--- config.mk ---
export PLATFORM = ihp-sg13g2
export DESIGN_NAME = hdmi_island_scheduler
export DESIGN_NICKNAME = d
export VERILOG_FILES = /design/src/rtl/hdmi_island_scheduler_pkg.sv /design/src/rtl/hdmi_packet_arbiter.sv /design/src/rtl/hdmi_island_scheduler.sv
export SDC_FILE = /design/constraint.sdc
export NUM_CORES = 1
export LEC_CHECK = 0
export BUFFER_PORTS_ARGS = -buffer_cell sg13g2_buf_2
export CAP_MARGIN = 20
export CORE_MARGIN = 20
export CORE_UTILIZATION = 55
export DETAILED_ROUTE_END_ITERATION = 16
export PLACE_DENSITY = 0.85
export SYNTH_ARGS = -nofsm -noshare
export SYNTH_HDL_FRONTEND = slang
export SYNTH_HIERARCHICAL = 1
export SYNTH_SLANG_ARGS = --single-unit
--- constraint.sdc ---
create_clock -name pixelClock -period 1.7 [get_ports pixelClock]
set_clock_uncertainty 0.15 [all_clocks]
set_input_delay 0.085 -clock pixelClock [delete_from_list [all_inputs] [get_ports pixelClock]]
set_output_delay 0.085 -clock pixelClock [all_outputs]
set_load 0.1 [all_outputs]
--- src/rtl/hdmi_island_scheduler_pkg.sv ---
// Shared definitions for the HDMI data-island scheduler.
//   packetType_e    : packet-type codes driven on packetType
//   islandState_e   : island framing FSM states
//   framing lengths : preamble, guard band, packet slot, fixed island overhead
//   audioSamples()  : samples carried by one AUDIO packet for a given FIFO level
package hdmi_island_scheduler_pkg;

  typedef enum logic [2:0] {
    PKT_NULL     = 3'd0,
    PKT_ACR      = 3'd1,
    PKT_AUDIO    = 3'd2,
    PKT_AVI      = 3'd3,
    PKT_AUDIO_IF = 3'd4,
    PKT_SPD      = 3'd5
  } packetType_e;

  typedef enum logic [2:0] {
    ST_IDLE        = 3'd0,
    ST_PREAMBLE    = 3'd1,
    ST_LEAD_GUARD  = 3'd2,
    ST_PACKET      = 3'd3,
    ST_TRAIL_GUARD = 3'd4
  } islandState_e;

  localparam int PREAMBLE_LEN    = 8;
  localparam int GUARD_LEN       = 2;
  localparam int SLOT_LEN        = 32;
  localparam int ISLAND_OVERHEAD = PREAMBLE_LEN + 2 * GUARD_LEN;

  // An audio sample packet carries at most four samples.
  function automatic logic [2:0] audioSamples(input logic [3:0] sampleCount);
    return (sampleCount > 4'd4) ? 3'd4 : sampleCount[2:0];
  endfunction

endpackage

--- src/rtl/hdmi_packet_arbiter.sv ---
// Pending-packet bookkeeping and fixed-priority grant for the island scheduler.
//   pixelClock, resetN : clock and async active-low reset
//   acrRequest         : one-cycle pulse, arms the sticky ACR flag
//   vSyncRise          : one-cycle pulse, arms AVI / AUDIO_IF / SPD flags
//   sampleCount        : audio FIFO level; AUDIO is requested while non-zero
//   grantTake          : the current grant is being placed into a slot; clear its flag
//   anyPending         : at least one packet is waiting
//   grantType          : highest-priority waiting packet (combinational)
module hdmi_packet_arbiter
  import hdmi_island_scheduler_pkg::*;
(
  input  logic        pixelClock,
  input  logic        resetN,
  input  logic        acrRequest,
  input  logic        vSyncRise,
  input  logic [3:0]  sampleCount,
  input  logic        grantTake,
  output logic        anyPending,
  output packetType_e grantType
);

  logic acrPend;
  logic aviPend;
  logic aifPend;
  logic spdPend;
  logic audioReady;

  assign audioReady = (sampleCount != 4'd0);
  assign anyPending = acrPend | audioReady | aviPend | aifPend | spdPend;

  always_comb begin
    grantType = PKT_NULL;
    if (acrPend)         grantType = PKT_ACR;
    else if (audioReady) grantType = PKT_AUDIO;
    else if (aviPend)    grantType = PKT_AVI;
    else if (aifPend)    grantType = PKT_AUDIO_IF;
    else if (spdPend)    grantType = PKT_SPD;
  end

  // A new request arriving in the same cycle as the clear keeps the flag set.
  always_ff @(posedge pixelClock or negedge resetN) begin
    if (!resetN) begin
      acrPend <= 1'b0;
      aviPend <= 1'b0;
      aifPend <= 1'b0;
      spdPend <= 1'b0;
    end else begin
      acrPend <= acrRequest | (acrPend & ~(grantTake & (grantType == PKT_ACR)));
      aviPend <= vSyncRise  | (aviPend & ~(grantTake & (grantType == PKT_AVI)));
      aifPend <= vSyncRise  | (aifPend & ~(grantTake & (grantType == PKT_AUDIO_IF)));
      spdPend <= vSyncRise  | (spdPend & ~(grantTake & (grantType == PKT_SPD)));
    end
  end

endmodule

--- src/rtl/hdmi_island_scheduler.sv ---
// HDMI data-island scheduler: places data islands in blanking and emits
// registered per-pixel framing for the packet assembler / TERC4 datapath.
//   pixelClock, resetN : clock and async active-low reset
//   dataEnable         : active video; rising inside an island aborts it
//   vSync              : rising edge arms the per-frame InfoFrames
//   blankRemaining     : pixels left before the next active line
//   acrRequest         : ACR packet due (pulse)
//   sampleCount        : audio FIFO level
//   preamble, guardBand, packetActive, packetStart : island framing strobes
//   packetType, packetPixel, packetSamples         : slot content and position
//
// state        | meaning
// ST_IDLE      | control period; counts ctrl pixels, waits for work that fits
// ST_PREAMBLE  | 8 data-island preamble pixels
// ST_LEAD_GUARD| 2 leading guard-band pixels
// ST_PACKET    | 32-pixel packet slot, possibly several back-to-back
// ST_TRAIL_GUARD| 2 trailing guard-band pixels, then back to control
module hdmi_island_scheduler
  import hdmi_island_scheduler_pkg::*;
#(
  parameter int MAX_PACKETS = 18,
  parameter int MIN_CTRL    = 12,
  parameter int RESERVE     = 22
) (
  input  logic        pixelClock,
  input  logic        resetN,
  input  logic        dataEnable,
  input  logic        vSync,
  input  logic [11:0] blankRemaining,
  input  logic        acrRequest,
  input  logic [3:0]  sampleCount,
  output logic        preamble,
  output logic        guardBand,
  output logic        packetActive,
  output logic        packetStart,
  output logic [2:0]  packetType,
  output logic [4:0]  packetPixel,
  output logic [2:0]  packetSamples
);

  localparam int CTRL_W = $clog2(MIN_CTRL + 1);
  localparam int PKT_W  = $clog2(MAX_PACKETS + 1);
  localparam logic [11:0] FIT_FIRST = 12'(ISLAND_OVERHEAD + SLOT_LEN + RESERVE);
  // Another slot plus the trailing guard must still clear the reserve.
  localparam logic [11:0] FIT_NEXT  = 12'(SLOT_LEN + GUARD_LEN + RESERVE);

  islandState_e state, stateNext;
  logic [4:0]        phaseCount, phaseNext;
  logic [PKT_W-1:0]  packetCount, packetCountNext;
  logic [CTRL_W-1:0] ctrlCount;
  logic              vSyncQ;

  logic        anyPending;
  packetType_e grantType;
  logic        grantTake;
  logic        ctrlFull;
  logic        canChain;
  logic        atBoundary;

  logic        preambleD, guardD, activeD, startD;
  packetType_e typeD;
  logic [4:0]  pixelD;
  logic [2:0]  samplesD;

  hdmi_packet_arbiter uArbiter (
    .pixelClock  (pixelClock),
    .resetN      (resetN),
    .acrRequest  (acrRequest),
    .vSyncRise   (vSync & ~vSyncQ),
    .sampleCount (sampleCount),
    .grantTake   (grantTake),
    .anyPending  (anyPending),
    .grantType   (grantType)
  );

  assign ctrlFull = (ctrlCount == CTRL_W'(MIN_CTRL));
  assign canChain = anyPending && (packetCount < PKT_W'(MAX_PACKETS))
                    && (blankRemaining >= FIT_NEXT);

  always_comb begin
    stateNext       = state;
    phaseNext       = phaseCount;
    packetCountNext = packetCount;
    grantTake       = 1'b0;
    atBoundary      = 1'b0;
    preambleD       = 1'b0;
    guardD          = 1'b0;
    activeD         = 1'b0;
    startD          = 1'b0;
    typeD           = PKT_NULL;
    pixelD          = 5'd0;
    samplesD        = 3'd0;

    case (state)
      ST_IDLE: begin
        if (!dataEnable && ctrlFull && anyPending && (blankRemaining >= FIT_FIRST)) begin
          stateNext       = ST_PREAMBLE;
          phaseNext       = 5'd0;
          packetCountNext = '0;
          preambleD       = 1'b1;
        end
      end
      ST_PREAMBLE: begin
        if (phaseCount == 5'(PREAMBLE_LEN - 1)) begin
          stateNext = ST_LEAD_GUARD;
          phaseNext = 5'd0;
          guardD    = 1'b1;
        end else begin
          phaseNext = phaseCount + 5'd1;
          preambleD = 1'b1;
        end
      end
      ST_LEAD_GUARD: begin
        if (phaseCount == 5'(GUARD_LEN - 1)) begin
          atBoundary = 1'b1;
        end else begin
          phaseNext = phaseCount + 5'd1;
          guardD    = 1'b1;
        end
      end
      ST_PACKET: begin
        if (phaseCount == 5'(SLOT_LEN - 1)) begin
          atBoundary = 1'b1;
        end else begin
          phaseNext = phaseCount + 5'd1;
          activeD   = 1'b1;
          pixelD    = phaseCount + 5'd1;
          typeD     = packetType_e'(packetType);
          samplesD  = packetSamples;
        end
      end
      ST_TRAIL_GUARD: begin
        if (phaseCount == 5'(GUARD_LEN - 1)) begin
          stateNext = ST_IDLE;
          phaseNext = 5'd0;
        end else begin
          phaseNext = phaseCount + 5'd1;
          guardD    = 1'b1;
        end
      end
      default: begin
        stateNext = ST_IDLE;
        phaseNext = 5'd0;
      end
    endcase

    // Slot boundary: chain another packet or close the island.
    if (atBoundary) begin
      phaseNext = 5'd0;
      if (canChain) begin
        stateNext       = ST_PACKET;
        packetCountNext = packetCount + PKT_W'(1);
        grantTake       = 1'b1;
        activeD         = 1'b1;
        startD          = 1'b1;
        typeD           = grantType;
        samplesD        = (grantType == PKT_AUDIO) ? audioSamples(sampleCount) : 3'd0;
      end else begin
        stateNext = ST_TRAIL_GUARD;
        guardD    = 1'b1;
      end
    end

    // Active video inside an island is a timing error: drop everything but
    // leave pending flags alone so the work goes out in the next island.
    if (dataEnable && (state != ST_IDLE)) begin
      stateNext       = ST_IDLE;
      phaseNext       = 5'd0;
      packetCountNext = '0;
      grantTake       = 1'b0;
      preambleD       = 1'b0;
      guardD          = 1'b0;
      activeD         = 1'b0;
      startD          = 1'b0;
      typeD           = PKT_NULL;
      pixelD          = 5'd0;
      samplesD        = 3'd0;
    end
  end

  always_ff @(posedge pixelClock or negedge resetN) begin
    if (!resetN) begin
      state         <= ST_IDLE;
      phaseCount    <= 5'd0;
      packetCount   <= '0;
      ctrlCount     <= '0;
      vSyncQ        <= 1'b0;
      preamble      <= 1'b0;
      guardBand     <= 1'b0;
      packetActive  <= 1'b0;
      packetStart   <= 1'b0;
      packetType    <= 3'd0;
      packetPixel   <= 5'd0;
      packetSamples <= 3'd0;
    end else begin
      state         <= stateNext;
      phaseCount    <= phaseNext;
      packetCount   <= packetCountNext;
      vSyncQ        <= vSync;
      preamble      <= preambleD;
      guardBand     <= guardD;
      packetActive  <= activeD;
      packetStart   <= startD;
      packetType    <= typeD;
      packetPixel   <= pixelD;
      packetSamples <= samplesD;
      if (dataEnable || (state != ST_IDLE)) begin
        ctrlCount <= '0;
      end else if (!ctrlFull) begin
        ctrlCount <= ctrlCount + CTRL_W'(1);
      end
    end
  end

endmodule

==> results of run 1 <==
## critical path, cell delays in order
cell           delay, ns
dlygate4sd3_1       0.36
buf_2               0.09
nor4_2              0.04
buf_1               0.12
a21oi_2             0.10
inv_1               0.05
nor2_1              0.09
nand4_1             0.13
dlygate4sd3_1       0.44
o21ai_1             0.08
## placed cells by master, fill, tap and decap left out, types with 2 or more instances in the layout
| cell type | netlist | layout |
|---|---|---|
| a21o_1 | 11 | 11 |
| a21oi_1 | 14 | 13 |
| a221oi_1 | 2 | 2 |
| a22oi_1 | 3 | 3 |
| buf_1 | 2 | 19 |
| buf_2 | 2 | 35 |
| buf_4 | 2 | 9 |
| dfrbpq_1 | 37 | 37 |
| dlygate4sd3_1 | 0 | 8 |
| inv_1 | 16 | 19 |
| mux2_1 | 2 | 2 |
| nand2_1 | 20 | 20 |
| nand2b_1 | 9 | 9 |
| nand3_1 | 8 | 8 |
| nand3b_1 | 5 | 5 |
| nand4_1 | 3 | 3 |
| nor2_1 | 21 | 21 |
| nor2b_1 | 4 | 4 |
| nor3_1 | 9 | 9 |
| nor3_2 | 2 | 2 |
| nor4_2 | 2 | 2 |
| o21ai_1 | 19 | 19 |
| or2_1 | 4 | 4 |
| or3_1 | 2 | 2 |
| or4_1 | 2 | 2 |
| xnor2_1 | 4 | 4 |
| xor2_1 | 3 | 3 |
## cell type report
class                           instances  share of cell area
Clock inverter                          3             0.00395
Inverter                               16              0.0211
Multi-Input combinational cell        151               0.363
Sequential cell                        37               0.438
Timing Repair Buffer                   62               0.142
Clock buffer                            9              0.0316
## sequential cells by signal, summed over array words and instances (netlist names), 3 cells and up
| name | cells |
|---|---|
| packetCount | 5 |
| packetPixel | 5 |
| phaseCount | 5 |
| ctrlCount | 4 |
| packetSamples | 3 |
| packetType | 3 |
| state | 3 |
## final timing paths
path / end / slack, ns / cells after the start
max in group asynchronous: ctrlCount[0]$_DFFE_PN0P_ / 0.67 / 4
hold / removal: packetSamples[2]$_DFF_PN0_ / 0.06 / 4
min in group asynchronous: packetStart$_DFF_PN0_ / 0.25 / 2
setup / recovery: packetSamples[1]$_DFF_PN0_ / 0.06 / 10
setup reg to reg: packetCount[4]$_DFF_PN0_ / 0.13 / 7
hold reg to reg: packetSamples[0]$_DFF_PN0_ / 0.14 / 2
## cell families (layout without fill, tap and decap cells)
group	count (synthesis)	count (layout)	synth area share
AOI/OAI and AO/OA	49	49	0.144
and+or+nand+nor	93	93	0.246
xor gates and xnor gates	7	7	0.0292
muxes	2	2	0.0104
DFF	37	37	0.521
buffers and inverters	23	90	0.0495
## routing by layer
layer | wire [um] | vias up
Metal5 | 0 | -
Metal3 | 2260 | 42
Metal1 | - | 890
Metal4 | 147 | 0
Metal2 | 3540 | 694
## repair_timing
action	4_1_cts	5_1_grt
resized for setup	0	1
endpoints found under the hold margin	12	0
setup endpoints to repair	0	2
hold buffers	8	0
## report_power, final
part | switching [uW] | internal [uW] | total (uW)
combinational | 351 | 206 | 558
sequential | 64.1 | 1310 | 1370
clock | 193 | 199 | 392
total | 609 | 1710 | 2320
## per-stage QoR
stage               utilization  setup slack (ns)
floorplan                     -             0.334
global placement          0.643             0.182
detailed placement        0.643             0.143
CTS                       0.690             0.111
global route              0.691            0.0181
finish                    0.691            0.0599
==> qor.csv, run 1 <==
metric;value;unit
Peak VDD IR;0.00576;V
Hold Fails Final Rpt;0;
post-synthesis sequential element count;37;
Pleak;0.139;uW
Reg2Reg Launch Point;phaseCount[4]$_DFFE_PN0P_;
RSZ-0062 raised after global routing;false;
Max-Cap Viols;0;
GR peak layer;Metal2;
clock root buffer;buf_4;
multi-input combinational cell area;1500;um2
Hold Path Class;input port to flop;
Synth area leader;dfrbpq_1;
pwr dens;561;nW/um2
critical path startpoint;sampleCount[0];
Syn Nets;232;
Pre-antenna DRT Iters;4;
register area share after synthesis;0.521;
Yosys Warn Count;4;
GR Overflow Total;0;
Final Critical Period;1.64;ns
Starting Density;0.582;
post-synth top area share;0.521;
share of layout cells above drive strength 1;0.176;
Die Y;120;um
first-pass GRT wire length;9.63;mm
TNS Setup;0;ns
max_slew headroom;0.880;
dpl cells;258;
Cell Rows;20;
Crit Path Category;input port to flop;
clock slew at reported path FFs;0.04;ns
fin. max-slew vios;0;
WL final;5.95;mm
Clock Path Buffers;2;
most instantiated cells after synthesis;dfrbpq_1 (37), nor2_1 (21), nand2_1 (20);
Worst EP required;1.64;ns
CTS tree;done;
top_reg_cell synth;dfrbpq_1;
synthesized area;3480;um2
vias per cell;5.85;
vias post-DR;1626;
later-pin clock latency in the skew report;0.22;ns
final cell count without fillers;278;
CORE AREA;5990;um2
outcome;finished, final reports clean;
Worst setup EP type;flop;
dpl hpwl;4.47;mm
# fillers;288;
Max H-tree Level;3;
number of diodes;0;
Metal3 usage;0.0850;
Metal4 GRT Util;0;
Design Area, Final;4140;um2
Arr. time, crit path;1.58;ns
FF/Latch Area;1810;um2
Mean Syn Cell Area;16.5;um2
fin crit share;0.965;
Worst setup SP type;input port;
initial antenna violation count;0;
Final Wtd Congestion;0.470;
CP max FO;6;
total CTS buffers;9;
IO Pins;36;
vias in the first global route;1622;
hold_ws;0.0647;ns
synth top area cells;dfrbpq_1 (52%), o21ai_1 (5.0%), nor2_1 (4.4%);
Max Freq;0.610;GHz
Die ar.;14300;um2
Clock Sinks;37;
nets@finish;298;
I/O Buffers;34;
tap cells;0;
Least-Margin Pin Slew;0.300;ns
largest net degree at the start of global routing;9;
Area growth syn-to-layout;18.8;%
Metal2 track demand over resource;0.174;
min-delay src;sampleCount[3];
pins over their fanout limit;0;
Cell variety after synth;29;
final setup fails;0;
final antenna-violating net count;0;
setup bufs post-CTS;0;
Remaining DRCs;0;
DR WL/cell;21.4;um
chip width;120;um
Detailed Route Iter0 Violations;137;
Syn Inst Count;211;
most common cell in the netlist;dfrbpq_1;
GRT Util Overall;0.0618;
Final Power;2320;uW
Area after DPL;3850;um2
Power figures use the tool's default switching activity.
==> run 2: changes to the inputs <==
- SYNTH_HIERARCHICAL: 1 -> not set
==> run 2 against run 1 <==
Design area decreased by 1.7%. Power decreased by 1.7%. Via count decreased by 6.5%. Critical path type unchanged. Critical endpoint is now packetCount[3]$_DFF_PN0_. Highest routed layer unchanged.
==> qor.csv, run 2 <==
metric;value;unit
TNS Setup;0;ns
Hold Path Class;input port to flop;
synthesized area;3390;um2
Psw;580;uW
GR Overflow Total;0;
CORE AREA;5910;um2
WL final;5.74;mm
largest net degree at the start of global routing;9;
most common cell in the netlist;dfrbpq_1;
dpl hpwl;4.25;mm
later-pin clock latency in the skew report;0.22;ns
Final Critical Period;1.58;ns
Seq pwr share;0.597;
vias in the first global route;1559;
Peak VDD IR;0.00434;V
WL Metal2;3.24;mm
RSZ-0062 raised after global routing;false;
Die Y;118;um
Switching Share;0.254;
setup bufs post-CTS;0;
Starting Density;0.572;
Pleak;0.141;uW
Mean Syn Cell Area;17.2;um2
pwr dens;562;nW/um2
Worst setup SP type;input port;
dpl cells;240;
Area growth syn-to-layout;20.0;%
IO Pins;36;
# fillers;278;
pins over their fanout limit;0;
multi-input combinational cell area;1480;um2
post-synth top area share;0.535;
Pre-antenna DRT Iters;4;
Yosys Warn Count;1;
flop2flop setup slack;0.14;ns
Clock Sinks;37;
Synth area leader;dfrbpq_1;
I/O Buffers;34;
Cell Rows;20;
final antenna-violating net count;0;
vias post-DR;1520;
Clk pwr share;0.170;
Worst EP required;1.65;ns
final setup fails;0;
top_reg_cell synth;dfrbpq_1;
register area share after synthesis;0.535;
Max-Cap Viols;0;
Die ar.;14000;um2
Internal Dissipation;1700;uW
clock root buffer;buf_4;
outcome;finished, final reports clean;
Detailed Route Iter0 Violations;33;
initial antenna violation count;0;
commonest non-fill, non-tap cell in the layout;dfrbpq_1;
max_slew headroom;0.880;
final cell count without fillers;263;
CP max FO;6;
FF/Latch Area;1810;um2
Cell variety after synth;33;
fin crit share;0.928;
GRT Util Overall;0.0589;
most instantiated cells after synthesis;dfrbpq_1 (37), nand2_1 (23), o21ai_1 (20);
nets@finish;283;
Syn Nets;218;
# resized after CTS;0;
wire length on Metal4;99;um
Max Freq;0.634;GHz
Metal3 wire length;2.40;mm
first-pass GRT wire length;9.28;mm
Logic pwr share;0.233;
Arr. time, crit path;1.53;ns
number of diodes;0;
Max H-tree Level;3;
Hold Fails Final Rpt;0;
vias per cell;5.78;
share of layout cells above drive strength 1;0.198;
tap cells;0;
clock slew at reported path FFs;0.04;ns
post-synthesis sequential element count;37;
total CTS buffers;9;
synth top area cells;dfrbpq_1 (54%), o21ai_1 (5.4%), nand2_1 (4.9%);
Clock Path Buffers;2;
hold buffers post-CTS;11;
fin. max-slew vios;0;
Crit Path Category;input port to flop;
Worst setup EP type;flop;
chip width;118;um
most frequent cells in the layout;dfrbpq_1 (37), buf_2 (35), nand2_1 (23), o21ai_1 (20), nor2_1 (19);
DR WL/cell;21.8;um
Final Wtd Congestion;0.477;
Least-Margin Pin Slew;0.302;ns
Syn Inst Count;197;
CTS tree;done;
Remaining DRCs;0;
biggest regs;packetCount (5), packetPixel (5), phaseCount (5);
[run 2: cell types whose count changed in the layout (fill, tap and decap cells not counted), sizes merged, moves of 3 or more]
cell / before / now
dlygate4sd3: 8 / 11
inv: 19 / 10
nand3: 8 / 4
a21oi: 14 / 17
a21o: 11 / 7
nand4: 3 / 0
and2: 0 / 3
nand2: 20 / 24
nor2b: 4 / 7
buf: 63 / 55
nor3: 11 / 7
[run 2: logic make-up after synthesis]
logic type,after synthesis,share of synthesized area
AOI/OAI and AO/OA,47,0.136
xor gates and xnor gates,5,0.0214
buffers and inverters,10,0.0284
DFF,37,0.535
muxes,4,0.0214
and+or+nand+nor,94,0.257
[run 2: metal layers]
| layer | track usage | part of all wire |
|---|---|---|
| Metal4 | 0 | 0.017 |
| Metal2 | 0.154 | 0.56 |
| Metal3 | 0.0901 | 0.42 |
| Metal5 | 0 | 0 |
[run 2: final cells by class]
class / count / area share
multi-input cells: 150 / 0.363
clock inverters: 3 / 0.00402
clock buffers: 9 / 0.0321
flip-flops and latches: 37 / 0.446
inverters: 7 / 0.0125
repair buffers: 57 / 0.142
[run 2: final timing paths]
check                                          start                          to  cells after the start
max                                   sampleCount[3]    packetCount[3]$_DFF_PN0_                      7
min reg2reg                  packetType[2]$_DFF_PN0_     packetType[2]$_DFF_PN0_                      2
max in group asynchronous                     resetN    packetPixel[0]$_DFF_PN0_                      4
max reg2reg                phaseCount[3]$_DFFE_PN0P_    packetCount[3]$_DFF_PN0_                      7
min in group asynchronous                     resetN  uArbiter.acrPend$_DFF_PN0_                      2
min                                blankRemaining[9]         guardBand$_DFF_PN0_                      5
[run 2: through the flow]
stage	instance area, um2	hold slack, ns	utilization	power [uW]	setup slack, ns
6_report	4060	0.123	0.687	2280	0.122
4_1_cts	4060	0.117	0.687	2290	0.125
3_3_place_gp	3740	0.0326	0.632	1880	0.224
3_5_place_dp	3740	0.0337	0.632	1890	0.165
2_1_floorplan	3390	-0.0328	-	1760	0.353
5_1_grt	4060	0.158	0.687	2380	0.00381
[run 2: power by group through the flow]
stage / clock (uW) / sequential (uW) / combinational [uW]
4_1_cts: 399 / 1360 / 531
3_5_place_dp: 0 / 1380 / 514
3_3_place_gp: 0 / 1370 / 504
6_report: 389 / 1360 / 531
5_1_grt: 429 / 1370 / 583
2_1_floorplan: 0 / 1460 / 298
[run 2: critical path, stage by stage]
cell and delay (ns):
dlygate4sd3_1 0.37, buf_2 0.09, nor4_2 0.26, a221oi_1 0.21
mux2_1 0.17, nor2_1 0.18, a21o_1 0.17
==> run 3: changes to the inputs <==
- CELL_PAD_IN_SITES_DETAIL_PLACEMENT: not set -> 0
- CELL_PAD_IN_SITES_GLOBAL_PLACEMENT: not set -> 1
- CORE_UTILIZATION: 55 -> 44
==> run 3 against run 2 <==
Combinational power down 2%. Design area shrank 0.22%. Non-clock buffer count unchanged. Global-route usage is 0.64 points lower. Sequential share of layout area increased by 0.10 points. Fmax is 3.1% higher. Critical path type is now flop to flop. Critical endpoint is now packetSamples[0]$_DFF_PN0_.
==> qor.csv, run 3 (synthesis results as in run 2) <==
metric;value;unit
outcome;finished, final reports clean;
Cell Rows;22;
vias post-DR;1547;
CP peak stage delay;0.24;ns
Worst setup EP type;flop;
chip width;128;um
clock root buffer;buf_4;
final antenna-violating net count;0;
vias per cell;5.88;
pre-CTS setup slack;0.179;ns
vias in the first global route;1611;
CP max FO;8;
Final Critical Period;1.53;ns
total CTS buffers;9;
pwr dens;561;nW/um2
Pre-antenna DRT Iters;4;
Max-Cap Viols;0;
TNS Setup;0;ns
most frequent cells in the layout;dfrbpq_1 (37), buf_2 (35), nand2_1 (23), o21ai_1 (20), nor2_1 (19);
hold_ws;0.0837;ns
Final Util;0.558;
commonest non-fill, non-tap cell in the layout;dfrbpq_1;
Die ar.;16300;um2
CP max-delay cell;dfrbpq_1;
Least-Margin Pin Slew;0.294;ns
Area growth syn-to-layout;19.8;%
GR Overflow Total;0;
CTS tree;done;
CP bufs+invs;1;
GRT Util Overall;0.0525;
Reg2Reg Launch Point;phaseCount[4]$_DFFE_PN0P_;
Worst EP required;1.64;ns
FF/Latch Area;1810;um2
critical path startpoint;phaseCount[4]$_DFFE_PN0P_;
fin crit share;0.900;
Starting Density;0.466;
multi-input combinational cell area;1480;um2
dpl cells;241;
tap cells;0;
final setup fails;0;
Die Y;128;um
Peak VDD IR;0.00309;V
# fillers;392;
nets@finish;283;
initial antenna violation count;0;
Crit Path Category;flop to flop;
Max H-tree Level;3;
share of layout cells above drive strength 1;0.198;
IO Pins;36;
I/O Buffers;34;
first-pass GRT wire length;9.51;mm
DR WL/cell;22.4;um
# resized after CTS;0;
RSZ-0062 raised after global routing;false;
biggest regs;packetCount (5), packetPixel (5), phaseCount (5);
Pleak;0.223;uW
Clock Path Buffers;2;
pins over their fanout limit;0;
final cell count without fillers;263;
setup ws final;0.169;ns
Remaining DRCs;0;
Detailed Route Iter0 Violations;111;
Clock Sinks;37;
number of diodes;0;
Worst setup SP type;flop;
cells along the critical path;nor3_1 -> a22oi_1 -> nor4_2 -> nand2b_2 -> inv_8 -> nand2_2 -> o21ai_1;
CORE AREA;7260;um2
min-delay src;sampleCount[2];
later-pin clock latency in the skew report;0.22;ns
Hold Path Class;input port to flop;
Worst path top cell family by delay;simple AND/OR/NAND/NOR gates;
max_slew headroom;0.883;
Arr. time, crit path;1.48;ns
fin. max-slew vios;0;
clock slew at reported path FFs;0.04;ns
Final Wtd Congestion;0.453;
Max Freq;0.653;GHz
Hold Fails Final Rpt;0;
dpl hpwl;4.60;mm
WL final;5.89;mm
largest net degree at the start of global routing;9;
## run 3: where the power goes
group	switching (uW)	total, uW	internal, uW
combinational	322	518	196
clock	197	396	199
sequential	59.6	1360	1300
## run 3: path summary, 6_finish.rpt
kind                                                    to  slack (ns)  depth (start not counted)
worst max register to register  packetSamples[0]$_DFF_PN0_        0.17                          7
worst max-delay path            packetSamples[0]$_DFF_PN0_        0.17                          7
max in group asynchronous             state[2]$_DFFE_PN0P_        0.66                          4
worst min register to register     packetType[2]$_DFF_PN0_        0.13                          2
worst min-delay path               packetType[2]$_DFF_PN0_        0.08                          5
min in group asynchronous       packetSamples[2]$_DFF_PN0_        0.27                          2
## run 3: timing repair
action                                 4_1_cts  5_1_grt
hold buffers                                10        0
endpoints found under the hold margin       13        0
setup buffers                                0        0
## run 3: cell type report
cell class / count / share of cell area
multi-input cells: 150 / 0.364
clock inverters: 3 / 0.00403
flip-flops and latches: 37 / 0.447
inverters: 7 / 0.0125
clock buffers: 9 / 0.0322
repair buffers: 57 / 0.140
## run 3: worst min-delay path, stage by stage
cell,delay [ns]
buf_2,0.06
nor4_2,0.05
buf_1,0.10
nand2b_1,0.06
o21ai_1,0.06
## run 3: metrics by stage
| stage | total power, uW | cell area, um2 |
|---|---|---|
| 2_1_floorplan | 1760 | 3390 |
| 3_3_place_gp | 1880 | 3740 |
| 3_5_place_dp | 1880 | 3740 |
| 4_1_cts | 2280 | 4060 |
| 5_1_grt | 2370 | 4060 |
| 6_report | 2270 | 4060 |
## run 3: layer usage
layer,global-route usage,up-vias,wire length (um)
Metal1,-,842,-
Metal2,0.141,689,3400
Metal3,0.0769,16,2440
Metal4,0,0,59
Metal5,0,-,0
